### config.mk
export PLATFORM = ihp-sg13g2
export DESIGN_NAME = shift_divider
export DESIGN_NICKNAME = d
export VERILOG_FILES = /design/src/rtl/shift_divider.sv
export SDC_FILE = /design/constraint.sdc
export NUM_CORES = 1
export LEC_CHECK = 0
export BUFFER_PORTS_ARGS = -buffer_cell sg13g2_buf_2
export CORE_ASPECT_RATIO = 0.6
export CORE_MARGIN = 20
export CORE_UTILIZATION = 38
export CTS_CLUSTER_DIAMETER = 150
export DETAILED_ROUTE_END_ITERATION = 12
export PLACE_DENSITY = 0.53
export SYNTH_ARGS = -nofsm -noshare
export SYNTH_HDL_FRONTEND = slang
export SYNTH_SLANG_ARGS = --single-unit
### constraint.sdc
create_clock -name clk -period 2.6 [get_ports clk]
set_clock_uncertainty 0.15 [all_clocks]
set_input_delay 0.26 -clock clk [delete_from_list [all_inputs] [get_ports clk]]
set_output_delay 0.26 -clock clk [all_outputs]
set_load 0.01 [all_outputs]
### src/rtl/shift_divider.sv
// Multi-cycle signed restoring divider: one quotient bit per enabled cycle,
// with sign fix-up and divide-by-zero handling before the one-cycle ready pulse.
module shift_divider #(
  parameter int DATA_WIDTH = 16
) (
  input  logic                  clk,
  input  logic                  rst,
  input  logic                  en,
  input  logic                  valid,
  input  logic [DATA_WIDTH-1:0] jia,
  input  logic [DATA_WIDTH-1:0] yi,
  output logic [DATA_WIDTH-1:0] quotient,
  output logic [DATA_WIDTH-1:0] remainder,
  output logic                  div_by_zero,
  output logic                  busy,
  output logic                  ready,
  output logic [1:0]            state_dbg
);

  // Handshake: valid is sampled only in IDLE with en=1 (that edge is the
  // accept); ready is a one-cycle pulse marking new results; no back-pressure.

  localparam int W  = DATA_WIDTH;
  localparam int CW = $clog2(W);

  typedef enum logic [1:0] {IDLE, CALC, SIGN, DONE} state_t;

  state_t          state;
  logic [W:0]      rem;
  logic [W-1:0]    dvd;
  logic [W-1:0]    dvs;
  logic            sign_q;
  logic            sign_r;
  logic            zero;
  logic [CW-1:0]   cnt;

  logic [W-1:0]    jia_mag;
  logic [W-1:0]    yi_mag;
  logic [W:0]      rem_sh;
  logic [W:0]      rem_diff;
  logic            fits;
  logic [W-1:0]    q_signed;
  logic [W-1:0]    r_signed;

  // Magnitudes are unsigned W-bit, so |-2^(W-1)| is represented exactly.
  always_comb begin
    jia_mag  = jia[W-1] ? (~jia + 1'b1) : jia;
    yi_mag   = yi[W-1]  ? (~yi + 1'b1)  : yi;
    rem_sh   = {rem[W-1:0], dvd[W-1]};
    rem_diff = rem_sh - {1'b0, dvs};
    fits     = (rem_sh >= {1'b0, dvs});
    q_signed = sign_q ? (~dvd + 1'b1) : dvd;
    r_signed = sign_r ? (~rem[W-1:0] + 1'b1) : rem[W-1:0];
  end

  assign state_dbg = state;

  always_ff @(posedge clk or posedge rst) begin
    if (rst) begin
      state       <= IDLE;
      rem         <= '0;
      dvd         <= '0;
      dvs         <= '0;
      sign_q      <= 1'b0;
      sign_r      <= 1'b0;
      zero        <= 1'b0;
      cnt         <= '0;
      quotient    <= '0;
      remainder   <= '0;
      div_by_zero <= 1'b0;
      busy        <= 1'b0;
      ready       <= 1'b0;
    end else if (en) begin
      case (state)
        IDLE: begin
          if (valid) begin
            rem    <= '0;
            dvd    <= jia_mag;
            dvs    <= yi_mag;
            sign_q <= jia[W-1] ^ yi[W-1];
            sign_r <= jia[W-1];
            zero   <= (yi == '0);
            busy   <= 1'b1;
            cnt    <= '0;
            state  <= CALC;
          end
        end
        CALC: begin
          // dvd shifts out dividend bits at the top and collects quotient bits at the bottom.
          rem <= fits ? rem_diff : rem_sh;
          dvd <= {dvd[W-2:0], fits};
          if (cnt == CW'(W - 1)) begin
            state <= SIGN;
          end else begin
            cnt <= cnt + 1'b1;
          end
        end
        SIGN: begin
          // With a zero divisor every step "fits" and rem ends up holding |jia|,
          // so the sign fix-up restores jia itself as the remainder.
          quotient    <= zero ? '1 : q_signed;
          remainder   <= r_signed;
          div_by_zero <= zero;
          ready       <= 1'b1;
          busy        <= 1'b0;
          state       <= DONE;
        end
        DONE: begin
          ready <= 1'b0;
          state <= IDLE;
        end
        default: state <= IDLE;
      endcase
    end
  end

endmodule

### ihp-sg13g2_excerpts/config.mk
# Excerpt of ihp-sg13g2/config.mk
# The design's config.mk overrides what is set with ?=.
export DONT_USE_CELLS += \
sg13g2_lgcp_1 \
sg13g2_sighold \
sg13g2_slgcp_1 \
sg13g2_dfrbp_2
export MIN_ROUTING_LAYER    ?= Metal2
export MAX_ROUTING_LAYER    ?= Metal5
### ihp-sg13g2_excerpts/tech.lef
# Excerpt of ihp-sg13g2/lef/sg13g2_tech.lef
LAYER Metal2
  TYPE ROUTING ;
  DIRECTION VERTICAL ;
  PITCH 0.48 ;
  WIDTH 0.20 ;
END Metal2
LAYER Metal3
  TYPE ROUTING ;
  DIRECTION HORIZONTAL ;
  PITCH 0.42 ;
  WIDTH 0.20 ;
END Metal3
LAYER Metal4
  TYPE ROUTING ;
  DIRECTION VERTICAL ;
  PITCH 0.48 ;
  WIDTH 0.20 ;
END Metal4
LAYER Metal5
  TYPE ROUTING ;
  DIRECTION HORIZONTAL ;
  PITCH 0.42 ;
  WIDTH 0.20 ;
END Metal5
# Excerpt of ihp-sg13g2/lef/sg13g2_stdcell.lef
SITE CoreSite
  CLASS CORE ;
  SIZE 0.48 BY 3.78 ;
END CoreSite
### ihp-sg13g2_excerpts/setRC.tcl
# Excerpt of ihp-sg13g2/setRC.tcl
# Resistance in kohm and capacitance in pF, per um of wire. Final timing uses extracted values instead.
set_layer_rc -layer Metal2 -resistance 2.53519E-03 -capacitance 1.69121E-04
set_layer_rc -layer Metal3 -resistance 1.54329E-03 -capacitance 1.82832E-04
set_layer_rc -layer Metal4 -resistance 6.31424E-04 -capacitance 1.66454E-04
set_layer_rc -layer Metal5 -resistance 6.84051E-04 -capacitance 8.57431E-05
set_wire_rc -signal -resistance 2.07259E-03 -capacitance 1.73072E-04
set_wire_rc -clock -resistance 2.48603E-03 -capacitance 1.44812E-04
### ihp-sg13g2_excerpts/cells.lib
/* An excerpt, not the whole library; the values are those that the flow read. It holds, for a
   selection of cell families, the type with the most instances after synthesis of the first run.
   Some cells of the worst setup path after layout of the first run are included. Some of that
   path's arcs have their delay table, with only the index points near the path's slews and loads.
   Where several tables fit an arc's edges, the slowest sets its delay; tables that set no delay on
   this path are left out. Everything else is left out. */
/* ihp-sg13g2/lib/sg13g2_stdcell_typ_1p20V_25C.lib */
library (sg13g2_stdcell_typ_1p20V_25C) {
  delay_model : table_lookup;
  capacitive_load_unit (1,pf);
  leakage_power_unit : "1pW";
  time_unit : "1ns";
  voltage_unit : "1V";
  nom_temperature : 25;
  nom_voltage : 1.2;
  operating_conditions (sg13g2_stdcell_typ_1p20V_25C) {
    process : 1;
    temperature : 25;
    voltage : 1.2;
  }
  lu_table_template (TIMING_DELAY_7x7ds1) {
    variable_1 : input_net_transition;
    variable_2 : total_output_net_capacitance;
  }
  cell (sg13g2_a21oi_2) {
    area : 14.5152;
    pin (Y) {
      direction : "output";
      function : "!((A1*A2)+B1)";
      max_capacitance : 0.6;
      timing () {
        related_pin : "A2";
        timing_sense : negative_unate;
        timing_type : combinational;
        cell_fall (TIMING_DELAY_7x7ds1) {
          index_1 ("0.0186, 0.0966");
          index_2 ("0.001, 0.0468");
          values ( \
            "0.0407251, 0.137925", \
            "0.0687005, 0.175312" \
          );
        }
      }
    }
    pin (A1) {
      direction : "input";
      capacitance : 0.00581304;
    }
    pin (A2) {
      direction : "input";
      capacitance : 0.00608028;
    }
    pin (B1) {
      direction : "input";
      capacitance : 0.00564011;
    }
  }
  cell (sg13g2_a221oi_1) {
    area : 14.5152;
    pin (Y) {
      direction : "output";
      function : "!((A1*A2)+(B1*B2)+C1)";
      max_capacitance : 0.3;
      timing () {
        related_pin : "A2";
        timing_sense : negative_unate;
        timing_type : combinational;
        when : "(A1 * !B1 * !B2 * !C1)";
        cell_fall (TIMING_DELAY_7x7ds1) {
          index_1 ("0.0186, 0.0966, 0.174");
          index_2 ("0.001, 0.0234");
          values ( \
            "0.0552026, 0.155315", \
            "0.0883934, 0.192661", \
            "0.112074, 0.226075" \
          );
        }
      }
    }
    pin (A1) {
      direction : "input";
      capacitance : 0.00296655;
    }
    pin (A2) {
      direction : "input";
      capacitance : 0.00300247;
    }
    pin (B1) {
      direction : "input";
      capacitance : 0.00292453;
    }
    pin (B2) {
      direction : "input";
      capacitance : 0.00302059;
    }
    pin (C1) {
      direction : "input";
      capacitance : 0.0028559;
    }
  }
  cell (sg13g2_buf_2) {
    area : 9.072;
    pin (X) {
      direction : "output";
      function : "A";
      max_capacitance : 0.6;
      timing () {
        related_pin : "A";
        timing_sense : positive_unate;
        timing_type : combinational;
        cell_rise (TIMING_DELAY_7x7ds1) {
          index_1 ("0.174, 0.3294");
          index_2 ("0.001, 0.0468, 0.078");
          values ( \
            "0.117733, 0.190429, 0.234213", \
            "0.152792, 0.229717, 0.272788" \
          );
        }
      }
    }
    pin (A) {
      direction : "input";
      capacitance : 0.00261926;
    }
  }
  cell (sg13g2_dfrbpq_1) {
    area : 48.9888;
    cell_leakage_power : 510.516;
    pin (Q) {
      direction : "output";
      function : "IQ";
      max_capacitance : 0.3;
      timing () {
        related_pin : "CLK";
        timing_sense : non_unate;
        timing_type : rising_edge;
        cell_fall (TIMING_DELAY_7x7ds1) {
          index_1 ("0.0186, 0.0966");
          index_2 ("0.0234, 0.039");
          values ( \
            "0.209118, 0.243731", \
            "0.246853, 0.281603" \
          );
        }
      }
    }
    pin (CLK) {
      direction : "input";
      capacitance : 0.00276968;
    }
    pin (D) {
      direction : "input";
      capacitance : 0.00141962;
    }
    pin (RESET_B) {
      direction : "input";
      capacitance : 0.00508666;
    }
    ff (IQ,IQN) {
      clear : "RESET_B'";
      clocked_on : "CLK";
      next_state : "D";
    }
  }
  cell (sg13g2_inv_1) {
    area : 5.4432;
    cell_leakage_power : 63.0032;
    pin (Y) {
      direction : "output";
      function : "!(A)";
      max_capacitance : 0.3;
    }
    pin (A) {
      direction : "input";
      capacitance : 0.00286745;
    }
  }
  cell (sg13g2_nand2_1) {
    area : 7.2576;
    cell_leakage_power : 81.2456;
    pin (Y) {
      direction : "output";
      function : "!(A*B)";
      max_capacitance : 0.3;
    }
    pin (A) {
      direction : "input";
      capacitance : 0.00288593;
    }
    pin (B) {
      direction : "input";
      capacitance : 0.00297812;
    }
  }
  cell (sg13g2_nand4_1) {
    area : 10.8864;
    pin (Y) {
      direction : "output";
      function : "!(A*B*C*D)";
      max_capacitance : 0.3;
      timing () {
        related_pin : "D";
        timing_sense : negative_unate;
        timing_type : combinational;
        cell_fall (TIMING_DELAY_7x7ds1) {
          index_1 ("0.0966, 0.174");
          index_2 ("0.001, 0.0234, 0.039");
          values ( \
            "0.108794, 0.289985, 0.412895", \
            "0.1265, 0.313436, 0.436884" \
          );
        }
      }
    }
    pin (A) {
      direction : "input";
      capacitance : 0.00287103;
    }
    pin (B) {
      direction : "input";
      capacitance : 0.00301034;
    }
    pin (C) {
      direction : "input";
      capacitance : 0.00302907;
    }
    pin (D) {
      direction : "input";
      capacitance : 0.00299934;
    }
  }
  cell (sg13g2_nor3_2) {
    area : 16.3296;
    pin (Y) {
      direction : "output";
      function : "!(A+B+C)";
      max_capacitance : 0.6;
      timing () {
        related_pin : "A";
        timing_sense : negative_unate;
        timing_type : combinational;
        cell_rise (TIMING_DELAY_7x7ds1) {
          index_1 ("0.0186, 0.0966, 0.174");
          index_2 ("0.001, 0.0468");
          values ( \
            "0.0698204, 0.274513", \
            "0.0948904, 0.301871", \
            "0.109775, 0.323608" \
          );
        }
      }
    }
    pin (A) {
      direction : "input";
      capacitance : 0.00575969;
    }
    pin (B) {
      direction : "input";
      capacitance : 0.0057518;
    }
    pin (C) {
      direction : "input";
      capacitance : 0.00557185;
    }
  }
  cell (sg13g2_o21ai_1) {
    area : 9.072;
    cell_leakage_power : 126.64;
    pin (Y) {
      direction : "output";
      function : "!((A1+A2)*B1)";
      max_capacitance : 0.3;
    }
    pin (A1) {
      direction : "input";
      capacitance : 0.00337155;
    }
    pin (A2) {
      direction : "input";
      capacitance : 0.0033406;
    }
    pin (B1) {
      direction : "input";
      capacitance : 0.00320963;
    }
  }
  cell (sg13g2_or4_1) {
    area : 14.5152;
    pin (X) {
      direction : "output";
      function : "(A+B+C+D)";
      max_capacitance : 0.3;
      timing () {
        related_pin : "B";
        timing_sense : positive_unate;
        timing_type : combinational;
        cell_rise (TIMING_DELAY_7x7ds1) {
          index_1 ("0.0966, 0.174");
          index_2 ("0.001, 0.0234");
          values ( \
            "0.108124, 0.176745", \
            "0.13646, 0.206272" \
          );
        }
      }
    }
    pin (A) {
      direction : "input";
      capacitance : 0.00258785;
    }
    pin (B) {
      direction : "input";
      capacitance : 0.00249715;
    }
    pin (C) {
      direction : "input";
      capacitance : 0.00246439;
    }
    pin (D) {
      direction : "input";
      capacitance : 0.00238229;
    }
  }
}
; ---- Yosys cells after proc, flatten, opt, wreduce, memory -nomap -nowiden
; Cells that the tools add are included.
[totals]
wordCells = 63
ff_bits = 92
out_inout_bits = 37
input_bits = 36
[op_classes]
bitwise = 5
eq_ne = 7
mux = 19
reduce_logical = 12
addsub = 6
n_lt_le_gt_ge = 1
[op_table]
columns = operator, n
row1 = $mux 16, 8
row2 = $add 16x1->16 const B, 4
row3 = $not 16->16, 4
row4 = $pmux 16 s2, 2
row5 = $ge 17x16->1, 1
row6 = $logic_not 16->1, 1
row7 = $sub 16x16->16, 1
row8 = $reduce_and 3->1, 4
row9 = $mux 4, 2
row10 = $pmux 2 s4, 1
row11 = $pmux 4 s2, 1
row12 = $ne 2x2->1 const B, 3
row13 = $reduce_bool 2->1, 3
row14 = $add 4x1->4 const B, 1
row15 = $eq 2x2->1 const B, 2
row16 = $eq 4x4->1 const B, 1
row17 = $mux 2, 2
row18 = $pmux 1 s2, 2
row19 = $reduce_and 2->1, 2
row20 = $reduce_and 4->1, 1
row21 = $eq 2x1->1 const B, 1
row22 = $logic_not 2->1, 1
row23 = $mux 1, 1
row24 = $xor 1x1->1, 1

; ---- Logic depth before layout (Yosys ltp)
; Gate-level depths: netlist of the first run.
[logic_depth]
ltp_word = 5
depth_mapped = 14
ltp_nobuf = 10

; ---- Least setup slack after synthesis of the first run
; No wires, ideal clock.
[synth_timing]
path_type = reg-to-reg
from = reg dvd[15]
to = reg dvd[0]
path_buffers = 2
required_ps = 2328
setup_ps = 122
t_arrival_ps = 1872
synth_period_minus_slack_ps = 2144
slack_ps = 456
stages_incl_launch_ff = 13
cell_sequence = dfrbpq_1 > nand2b_2 > a221oi_1 > or4_1 > buf_8 > a21oi_2 > a221oi_1 > or3_1 > buf_4 > a221oi_1 > nor4_2 > a21oi_1 > mux2_1
[synth_between]
elab_chain_len = 2
[synth_rtl]
columns = item, line
row1 = "start, declared", 30  ; logic [W-1:0] dvd;
row2 = "start signal, assigned", 78  ; dvd <= jia_mag;
row3 = "start signal, assigned", 91  ; dvd <= {dvd[W-2:0], fits};
row4 = $ge 17x16->1, 51  ; fits = (rem_sh >= {1'b0, dvs});
row5 = $pmux 16 s2, 74  ; case (state)
; No other way between the ends.
; A chain may end at the register's enable or synchronous reset.

; ---- Worst setup path after layout of the first run
[layout_timing]
from = reg dvd[15]
to = reg rem[6]
[layout_between]
elab_chain_len = 3
word_cells_on_any_way = 4
classes_between = add/sub (1) / order compare (1) / mux (2)
[layout_rtl]
columns = item, line
row1 = $sub 16x16->16 / $ge 17x16->1 (equally long branches), "50, 51"
row2 = $mux 16 (*), 90  ; rem <= fits ? rem_diff : rem_sh;
row3 = $pmux 16 s2 (*), 74
row4 = "end signal, assigned", 90
row5 = "end, declared", 29  ; logic [W:0] rem;
; Mark *: on every way between the ends. The rest lies on a longest branch, timed or not.

; ---- The excerpt's cells in the synthesized netlist of the first run
[synth_cell_usage]
columns = cell_type, n, total_area_um2
row1 = dfrbpq_1, 92, 4507.0
row2 = nand2_1, 66, 479.0
row3 = inv_1, 57, 310.3
row4 = o21ai_1, 54, 489.9
row5 = nand4_1, 28, 304.8
row6 = a221oi_1, 26, 377.4
row7 = or4_1, 7, 101.6
row8 = buf_2, 5, 45.4
row9 = nor3_2, 1, 16.3
row10 = a21oi_2, 1, 14.5
row11 = other types (23), 397, 4154.2
row12 = all cells, 734, 10800.3

; ---- Slew, load and delay along the final worst setup path of the first run
; Loads are pin plus wire capacitance. Wire resistance can move a delay away from a plain table lookup.
[layout_launch]
path_type = reg-to-reg
launch_clk_at_ns = 0.2998
[layout_path_arcs]
columns = cell_type, pins, edges, input_wire_delay_ns, input_transition_ns, load_pF, arc_delay_ns, out_arrival_ns
row1 = dfrbpq_1, CLK->Q, rise->fall, 0.0000, 0.0286, 0.0303, 0.2290, 0.5288
row2 = nand2b_2, A_N->Y, fall->fall, 0.0006, 0.0984, 0.0251, 0.1776, 0.7070
row3 = a221oi_1, A1->Y, fall->rise, 0.0003, 0.0910, 0.0045, 0.1646, 0.8720
row4 = or4_1, B->X, rise->rise, 0.0000, 0.1245, 0.0134, 0.1565, 1.0286
row5 = a21oi_2, A2->Y, rise->fall, 0.0002, 0.0663, 0.0248, 0.1111, 1.1398
row6 = a221oi_1, A2->Y, fall->rise, 0.0002, 0.0980, 0.0122, 0.2493, 1.3893
row7 = or3_1, A->X, rise->rise, 0.0000, 0.2196, 0.0184, 0.1992, 1.5886
row8 = a221oi_1, A2->Y, rise->fall, 0.0002, 0.0857, 0.0190, 0.1672, 1.7560
row9 = nor3_2, A->Y, fall->rise, 0.0002, 0.1540, 0.0323, 0.2508, 2.0069
row10 = buf_2, A->X, rise->rise, 0.0002, 0.2367, 0.0437, 0.2010, 2.2081
row11 = nand4_1, D->Y, rise->fall, 0.0002, 0.1011, 0.0036, 0.1312, 2.3396
row12 = nand4_1, D->Y, fall->rise, 0.0000, 0.1043, 0.0024, 0.0744, 2.4140
[layout_path_end]
t_arrival_ns = 2.4140
required_ns = 2.6190
slack_ns = 0.2050

==> impl_metrics.ini, run 1 <==
[layout]
finish.instance_area_mm2 = 0.01231
drive_gt1_share_pct = 11.23
syn2layout_area_growth_pct = 13.93
nets = 880
antenna_cells = 0

[route]
wl_per_cell_um = 29.35
first_pass_iters = 4
via_per_inst = 6.449
vias = 5456
drc_errors = 0
finalWirelength_um = 24830
dr.first_iter.drc_count = 222
ant_nets = 0

[placed_design]
place_area_mm2 = 0.01151
dp_slack_ns = 0.2064
io_buffers = 72
gp_congestion = 0.4931
dp_hpwl_um = 20080

[floorplan]
ios = 73
die-area_mm2 = 0.04395
die_height_um = 170.6
start_util_pct = 39.82
core-area_mm2 = 0.02712
tap-cell-count = 0
die_w_um = 257.7
num_rows = 33

[power]
p_leak_uw = 0.9891
switching_share_pct = 33.92
power.switching_uw = 2425
power.share.sequential_pct = 43.2
ir_drop_mv = 17.98
clkPwrFrac_pct = 19.3
comb_power_share_pct = 37.5
intPower_uw = 4724
p_per_area_mw_per_mm2 = 581.1

[min_path]
hold_end = busy
hold_start = valid
hold_class = input pin to register
whs_path_depth = 3

[sta]
fmax_mhz = 417.5
setup_ws_ns = 0.2050
relSlewSlack_pct = 83.44
slew_violations = 0
holdWs_ns = 0.02393
worst_pin_slew_ns = 0.4152
rsz0062_at_grt = false
setup_tns_ns = 0
post-route-min-period_ns = 2.395
fin_crit_sh_pct = 92.11
hold_viol_final = 0
setup_violations = 0
drv_fanout = 1

[yosys]
ys_ff_latch = 92
ys_warn_count = 1
synth_comb_area_leader = simple AND/OR/NAND/NOR gates
ys.flop_type = dfrbpq_1
syn_inst = 734
synth-seq-area-share_pct = 41.73
yosysTopAreaCell = dfrbpq_1
synthSimpleGateAreaFrac_pct = 23.77
yosys-top-cells-count = dfrbpq_1, nand2_1, inv_1
syn-num-nets = 770
synth-compound-area-share_pct = 15.33
synthMuxAreaShare_pct = 1.344
yosysMostFrequentCell = dfrbpq_1
synth_cell_types = 33
synth_area_mm2 = 0.01080
yosys.area_share.xor_xnor_pct = 10.21
synth_top_area_share_pct = 41.73
syn_area_per_cell_um2 = 14.72
ys_top_cells_by_area = dfrbpq_1, xnor2_1, o21ai_1, nand2_1, xor2_1

[setup_path]
arrival_ns = 2.41
startpoint = dvd[15]
r2r_slack_ns = 0.21
rr_startpoint = dvd[15]
reg2reg_to = rem[6]
critPathKind = register to register
r2r_cells = 11
cp_max_fo = 8
end_kind = register
crit_required_ns = 2.62
cp-start-kind = register

[grt]
grt_pass1_wl_um = 37960
grt-ovfl-total = 0
grt_pass1_vias = 5798
grt_use_total_pct = 7.528
grt_max_degree = 17
antenna_found_initial = 0

[cts]
cts_root_buf = buf_8
clkLatencyLatePin_ns = 0.30
clock_path_buffers = 2
cts-hold-fix-buffers = 0
numCtsBuffers = 17
h-tree-depth = 4
clock-sinks = 92
clkTransAtPathRegs_ns = 0.03
cts_tree = built

[job]
drv_cap = 0

[outcome]
violations = max-fanout violations
status = finished, violations left
==> metal layers <==
| layer | vias up | routed length, um | track usage, % |
|---|---|---|---|
| Metal5 | - | 49 | 0 |
| Metal4 | 8 | 381 | 0 |
| Metal3 | 105 | 14230 | 15.78 |
| Metal2 | 2537 | 10170 | 14.01 |
| Metal1 | 2806 | - | - |
==> cell families after synthesis <==
family,Yosys count
AOI/OAI and AO/OA,155
DFF,92
and+or+nand+nor,284
muxes,8
xor gates and xnor gates,76
buffers and inverters,119
==> stage by stage <==
| step | total power, uW | std cells | util [%] |
|---|---|---|---|
| after global placement | 5658 | 822 | 42.43 |
| after CTS | 7119 | 843 | 45.27 |
| final | 7151 | 846 | 45.37 |
| after floorplan | 4919 | 734 | - |
| after detailed placement | 5710 | 822 | 42.43 |
| after global routing | 7558 | 846 | 45.37 |
==> cell usage in the layout, fill, tap and decap left out, drive strengths merged <==
cell / netlist / final
xnor2: 46 / 46
nor2: 44 / 44
and3: 2 / 2
a21oi: 36 / 36
a221oi: 26 / 26
nor3: 26 / 26
nand3: 15 / 15
or2: 8 / 8
mux2: 8 / 8
nand2: 66 / 66
o21ai: 54 / 54
buf: 62 / 170
nor4: 16 / 16
nand2b: 24 / 24
or4: 7 / 7
nand3b: 2 / 2
and4: 1 / 1
a22oi: 21 / 21
and2: 10 / 10
dfrbpq: 92 / 92
nor2b: 27 / 27
a21o: 18 / 18
inv: 57 / 61
or3: 8 / 8
xor2: 30 / 30
nand4: 28 / 28
==> power groups by stage <==
stage | clock network [uW] | logic, uW | registers, uW
floorplan | 0 | 2010 | 2910
global placement | 0 | 2580 | 3080
detailed placement | 0 | 2610 | 3100
CTS | 1410 | 2630 | 3080
global route | 1460 | 2960 | 3140
finish | 1380 | 2680 | 3090
==> flip-flops by register name, summed over array words and instances, names as in the netlist <==
register	count
busy	1
cnt	4
ready	1
sign_q	1
quotient	16
remainder	16
div_by_zero	1
sign_r	1
state_dbg	2
rem	16
dvd	16
dvs	16
zero	1
==> timing repair <==
action                     in CTS  in global routing
hold endpoints to repair        0                  0
setup endpoints to repair       0                  4
setup buffers                   0                  3
resized for setup               0                  1
==> cell type report <==
type | instances | area [um^2]
sequential | 92 | 4507
timing repair buffer | 153 | 1245
multi-input combinational | 523 | 5472
fill | 1661 | 14820
clock buffer | 17 | 749.3
inverter | 57 | 310.3
clock inverter | 4 | 21.77
==> how the worst max path moves through the flow <==
stage / end / cells past startpoint
after CTS: dvd[0] / 11
final: rem[6] / 11
after global routing: rem[6] / 10
after floorplan: busy / 1
after global placement: dvd[0] / 11
after detailed placement: rem[8] / 11
==> worst max-delay path: stages (launching register included) <==
cell and delay, ns:
dfrbpq_1 0.23, nand2b_2 0.18, a221oi_1 0.16, or4_1 0.16
a21oi_2 0.11, a221oi_1 0.25, or3_1 0.20, a221oi_1 0.17
nor3_2 0.25, buf_2 0.20, nand4_1 0.13, nand4_1 0.07
Note: power is estimated with default switching activity, not from simulation.
==> inputs of run 2 (changes only) <==
--- a/config.mk
+++ b/config.mk
@@ -5,13 +5,14 @@
 export SDC_FILE = /design/constraint.sdc
 export NUM_CORES = 1
 export LEC_CHECK = 0
+export ABC_AREA = 1
 export BUFFER_PORTS_ARGS = -buffer_cell sg13g2_buf_2
 export CORE_ASPECT_RATIO = 0.6
 export CORE_MARGIN = 20
 export CORE_UTILIZATION = 38
 export CTS_CLUSTER_DIAMETER = 150
 export DETAILED_ROUTE_END_ITERATION = 12
-export PLACE_DENSITY = 0.53
+export PLACE_DENSITY = 0.54
 export SYNTH_ARGS = -nofsm -noshare
 export SYNTH_HDL_FRONTEND = slang
 export SYNTH_SLANG_ARGS = --single-unit
==> impl_metrics.ini, run 2 <==
[route]
wl_per_cell_um = 25.46
dr.first_iter.drc_count = 183
wl_metal2_um = 9324
drc_errors = 0
metal3_length_um = 11760
finalWirelength_um = 21310
first_pass_iters = 4
ant_nets = 0
highest_layer = Metal4
route.metal4.wl_um = 229
vias = 4811
via_per_inst = 5.748

[floorplan]
die-area_mm2 = 0.04210
num_rows = 32
die_height_um = 167.1
core-area_mm2 = 0.02560
die_w_um = 251.9
start_util_pct = 39.98
ios = 73
tap-cell-count = 0

[sta]
post-route-min-period_ns = 2.343
worst_pin_slew_ns = 0.4519
drv_fanout = 1
fmax_mhz = 426.8
setup_violations = 0
holdWs_ns = 0.02704
rsz0062_at_grt = false
relSlewSlack_pct = 81.98
setup_tns_ns = 0
hold_viol_final = 0
fin_crit_sh_pct = 90.11
slew_violations = 0

[yosys]
ys.flop_type = dfrbpq_1
syn_area_per_cell_um2 = 14.06
syn-num-nets = 764
yosysMostFrequentCell = nand2_1
syn_inst = 728
ys_warn_count = 1
yosysTopAreaCell = dfrbpq_1
ys_ff_latch = 92
synth-seq-area-share_pct = 44.03
yosys-top-cells-count = nand2_1, nor2_1, dfrbpq_1
synth_top_area_share_pct = 44.03
synth_cell_types = 28
synth_area_mm2 = 0.01024
ys_top_cells_by_area = dfrbpq_1, xnor2_1, nand2_1, nor2_1, a21oi_1

[job]
drv_cap = 0

[power]
p_per_area_mw_per_mm2 = 616.6
clkPwrFrac_pct = 19.2
fin_total_pwr_uw = 7123
intPower_uw = 4759
power.switching_uw = 2362
ir_drop_mv = 8.361
power.share.sequential_pct = 44.3
p_leak_uw = 0.9348
switching_share_pct = 33.17
comb_power_share_pct = 36.5

[min_path]
hold_class = input pin to register

[placed_design]
gp_congestion = 0.4858
dp_hpwl_um = 17510
place_area_mm2 = 0.01076
io_buffers = 72

[cts]
h-tree-depth = 4
cts_root_buf = buf_8
clock_path_buffers = 2
clock-sinks = 92
cts_tree = built
numCtsBuffers = 17
clkTransAtPathRegs_ns = 0.03
clkLatencyLatePin_ns = 0.30
postCtsSetupBuffers = 0

[grt]
grt_max_degree = 17
grt-ovfl-total = 0
antenna_found_initial = 0
grt_pass1_vias = 5151
grt_use_total_pct = 6.857
grt_pass1_wl_um = 33030

[layout]
finish.instance_area_mm2 = 0.01155
syn2layout_area_growth_pct = 12.83
layout_common_cells = nand2_1, nor2_1, inv_1, dfrbpq_1, a21oi_1
nets = 871
post-route-util_pct = 45.11
antenna_cells = 0
fillCellCount = 1591
final_common_cell = nand2_1
drive_gt1_share_pct = 12.54

[outcome]
violations = max-fanout violations
status = finished, violations left

[setup_path]
crit_required_ns = 2.63
critPathKind = register to register
cp_max_fo = 8
arrival_ns = 2.38
end_kind = register
cp-start-kind = register
-- run 2: logic make-up (layout without fill, tap and decap cells) --
group | count (synthesis) | after routing | synth area share (%)
AND/OR/NAND/NOR | 270 | 270 | 20.77
XOR/XNOR | 71 | 71 | 10.07
buffers and inverters | 127 | 236 | 9.785
flip-flops | 92 | 92 | 44.03
AO/OA/AOI/OAI | 168 | 168 | 15.34
-- run 2: path summary, 6_finish.rpt --
path	depth (start not counted)	slack (ns)	endpoint	start
min reg2reg	1	0.14	cnt[2]	cnt[2]
max reg2reg	22	0.26	rem[0]	rem[1]
min	2	0.03	zero	yi[15]
max	22	0.26	rem[0]	rem[1]
min in group asynchronous	3	0.23	rem[12]	rst
max in group asynchronous	5	1.45	dvd[11]	rst
-- run 2: critical path, cell delays in order, from the launching register on --
cell	delay (ns)
dfrbpq_1	0.28
xnor2_1	0.16
nand2_2	0.09
nand2_2	0.05
nand2_2	0.05
nand3_1	0.07
nand3_1	0.12
nand2_2	0.05
nand3_1	0.10
nand2_2	0.05
nand3_1	0.09
nand2_2	0.06
nand2_2	0.05
nand2_2	0.04
nand3_1	0.11
nand2_2	0.06
nand3_1	0.11
nand2_2	0.08
buf_1	0.19
nand2_1	0.08
nand2_1	0.05
nand3_1	0.08
nand2_1	0.05
-- run 2: final cells by class --
class                           count  area [um^2]  share of cell area, %
Timing Repair Buffer              125         1047                  9.064
Multi-Input combinational cell    509         4728                  40.94
Clock inverter                      4        21.77                 0.1885
Inverter                           90        497.1                  4.304
Clock buffer                       17        749.3                  6.488
Sequential cell                    92         4507                  39.02
-- run 2: timing repair --
item,CTS,global route
endpoints found under the hold margin,0,1
resized for setup,0,0
hold buffers,0,1
-- run 2: stage by stage --
stage               worst slack, ns  std cells
floorplan                    0.3939        728
global placement             0.3639        815
detailed placement           0.2751        815
CTS                          0.2578        836
global route               0.002468        837
finish                       0.2571        837
-- run 2: power by group through the flow --
stage	Combinational, uW	Clock (uW)	Sequential, uW
after detailed placement	2590	0	3180
after global placement	2570	0	3170
after global routing	2940	1440	3220
final	2600	1370	3150
after floorplan	2110	0	3040
after CTS	2610	1390	3170
-- run 2: per-layer routing --
metal | up-vias | track usage (%)
Metal1 | 2610 | -
Metal2 | 2161 | 13.16
Metal3 | 40 | 14.07
Metal4 | 0 | 0
Metal5 | - | 0
==> inputs of run 3 (changes only) <==
--- a/config.mk
+++ b/config.mk
@@ -13,6 +13,7 @@
 export CTS_CLUSTER_DIAMETER = 150
 export DETAILED_ROUTE_END_ITERATION = 12
 export PLACE_DENSITY = 0.54
+export REMOVE_ABC_BUFFERS = 1
 export SYNTH_ARGS = -nofsm -noshare
 export SYNTH_HDL_FRONTEND = slang
 export SYNTH_SLANG_ARGS = --single-unit
==> impl_metrics.ini, run 3 (same netlist as run 2, synthesis figures left out) <==
[placed_design]
io_buffers = 72
gp_congestion = 0.4865
dp_hpwl_um = 16830

[grt]
grt_pass1_vias = 5170
grt_pass1_wl_um = 32880
grt-ovfl-total = 0
antenna_found_initial = 0
grt_use_total_pct = 6.709
grt_max_degree = 17

[layout]
nets = 867
layout_common_cells = nand2_1, nor2_1, inv_1
drive_gt1_share_pct = 13.33
syn2layout_area_growth_pct = 12.57
fillCellCount = 1583
antenna_cells = 0
final_common_cell = nand2_1

[route]
highest_layer = Metal5
route.metal4.wl_um = 220
wl_metal2_um = 10230
finalWirelength_um = 21140
metal3_length_um = 10690
first_pass_iters = 4
wl_per_cell_um = 25.38
vias = 4888
drc_errors = 0
via_per_inst = 5.868
dr.first_iter.drc_count = 194
ant_nets = 0

[cts]
cts_tree = built
cts-hold-fix-buffers = 0
cts_root_buf = buf_8
clock_path_buffers = 2
clock-sinks = 92
clkTransAtPathRegs_ns = 0.03
h-tree-depth = 4
clkLatencyLatePin_ns = 0.29
numCtsBuffers = 17

[outcome]
violations = max-fanout violations
status = finished, violations left

[min_path]
hold_class = input pin to register
whs_path_depth = 3
hold_end = dvs[0]
hold_start = yi[0]

[floorplan]
die-area_mm2 = 0.04210
die_w_um = 251.9
ios = 73
tap-cell-count = 0
core-area_mm2 = 0.02560
die_height_um = 167.1
start_util_pct = 39.98
num_rows = 32

[setup_path]
r2r_cells = 24
critPathKind = register to register
arrival_ns = 2.34
cp_max_fo = 8
rr_startpoint = dvs[0]
end_kind = register
crit_required_ns = 2.63
reg2reg_to = rem[0]
r2r_slack_ns = 0.29
cp-start-kind = register

[sta]
drv_fanout = 1
setup_tns_ns = 0
fin_crit_sh_pct = 88.84
slew_violations = 0
fmax_mhz = 432.9
worst_pin_slew_ns = 0.3646
hold_viol_final = 0
rsz0062_at_grt = false
holdWs_ns = 0.02321
setup_violations = 0
post-route-min-period_ns = 2.310
relSlewSlack_pct = 85.46

[power]
ir_drop_mv = 8.114
clkPwrFrac_pct = 19.4
switching_share_pct = 32.75
power.switching_uw = 2320
intPower_uw = 4763
p_leak_uw = 0.9396
power.share.sequential_pct = 44.2
p_per_area_mw_per_mm2 = 614.7
comb_power_share_pct = 36.4

[job]
drv_cap = 0
run 3: power by group through the flow:
stage                     Clock [uW]  Combinational, uW  Sequential [uW]
after floorplan                    0               1760             3120
after global placement             0               2530             3130
after detailed placement           0               2570             3150
after CTS                       1400               2580             3140
after global routing            1440               2890             3190
final                           1370               2580             3130
run 3: per-stage QoR:
| step | utilization (%) | power, uW | instance area (um^2) | std cells | setup WS, ns |
|---|---|---|---|---|---|
| finish | 45.00 | 7084 | 11520 | 833 | 0.2901 |
| global route | 45.00 | 7533 | 11520 | 833 | 0.04737 |
| CTS | 44.99 | 7115 | 11520 | 833 | 0.2667 |
| detailed placement | 41.98 | 5717 | 10750 | 812 | 0.2876 |
| global placement | 41.98 | 5665 | 10750 | 812 | 0.3312 |
| floorplan | - | 4873 | 9732 | 691 | 0.2069 |
run 3: worst max path at each step:
stage	end	slack (ns)	from	depth (start not counted)
3_5_place_dp	rem[0]	0.29	rem[0]	23
5_1_grt	rem[0]	0.05	dvs[0]	24
6_report	rem[0]	0.29	dvs[0]	24
4_1_cts	rem[0]	0.27	rem[0]	23
2_1_floorplan	quotient[10]	0.21	state_dbg[0]	4
3_3_place_gp	dvs[15]	0.33	yi[0]	13
run 3: cell type report:
| cell class | instances | area, um^2 | share of cell area (%) |
|---|---|---|---|
| Inverter | 90 | 497.1 | 4.314 |
| Clock inverter | 4 | 21.77 | 0.1889 |
| Timing Repair Buffer | 121 | 1016 | 8.817 |
| Sequential cell | 92 | 4511 | 39.14 |
| Clock buffer | 17 | 749.3 | 6.503 |
| Multi-Input combinational cell | 509 | 4728 | 41.03 |
run 3: metal layers:
layer / up-vias / GRT usage, %
Metal1: 2595 / -
Metal4: 2 / 0
Metal2: 2229 / 14.25
Metal5: - / 0
Metal3: 62 / 12.66
run 3: critical path: stages (launching register included):
cell      delay [ns]
dfrbpq_1        0.19
inv_2           0.05
nor2_2          0.05
o21ai_1         0.14
nand2_2         0.08
nand2_2         0.05
nand2_2         0.05
nand3_1         0.07
nand3_1         0.12
nand2_2         0.06
nand3_1         0.12
nand2_2         0.07
nand3_1         0.09
nand2_2         0.06
nand2_2         0.05
nand2_2         0.04
nand3_1         0.11
nand2_2         0.06
nand3_1         0.12
nand2_2         0.12
buf_1           0.16
nand2_1         0.07
nand2_1         0.04
nand3_1         0.07
nand2_1         0.05
run 3: repair_timing:
action,CTS,global route
hold endpoints to repair,0,0
setup endpoints to repair,0,1
gates resized for setup,0,2
setup buffers,0,0
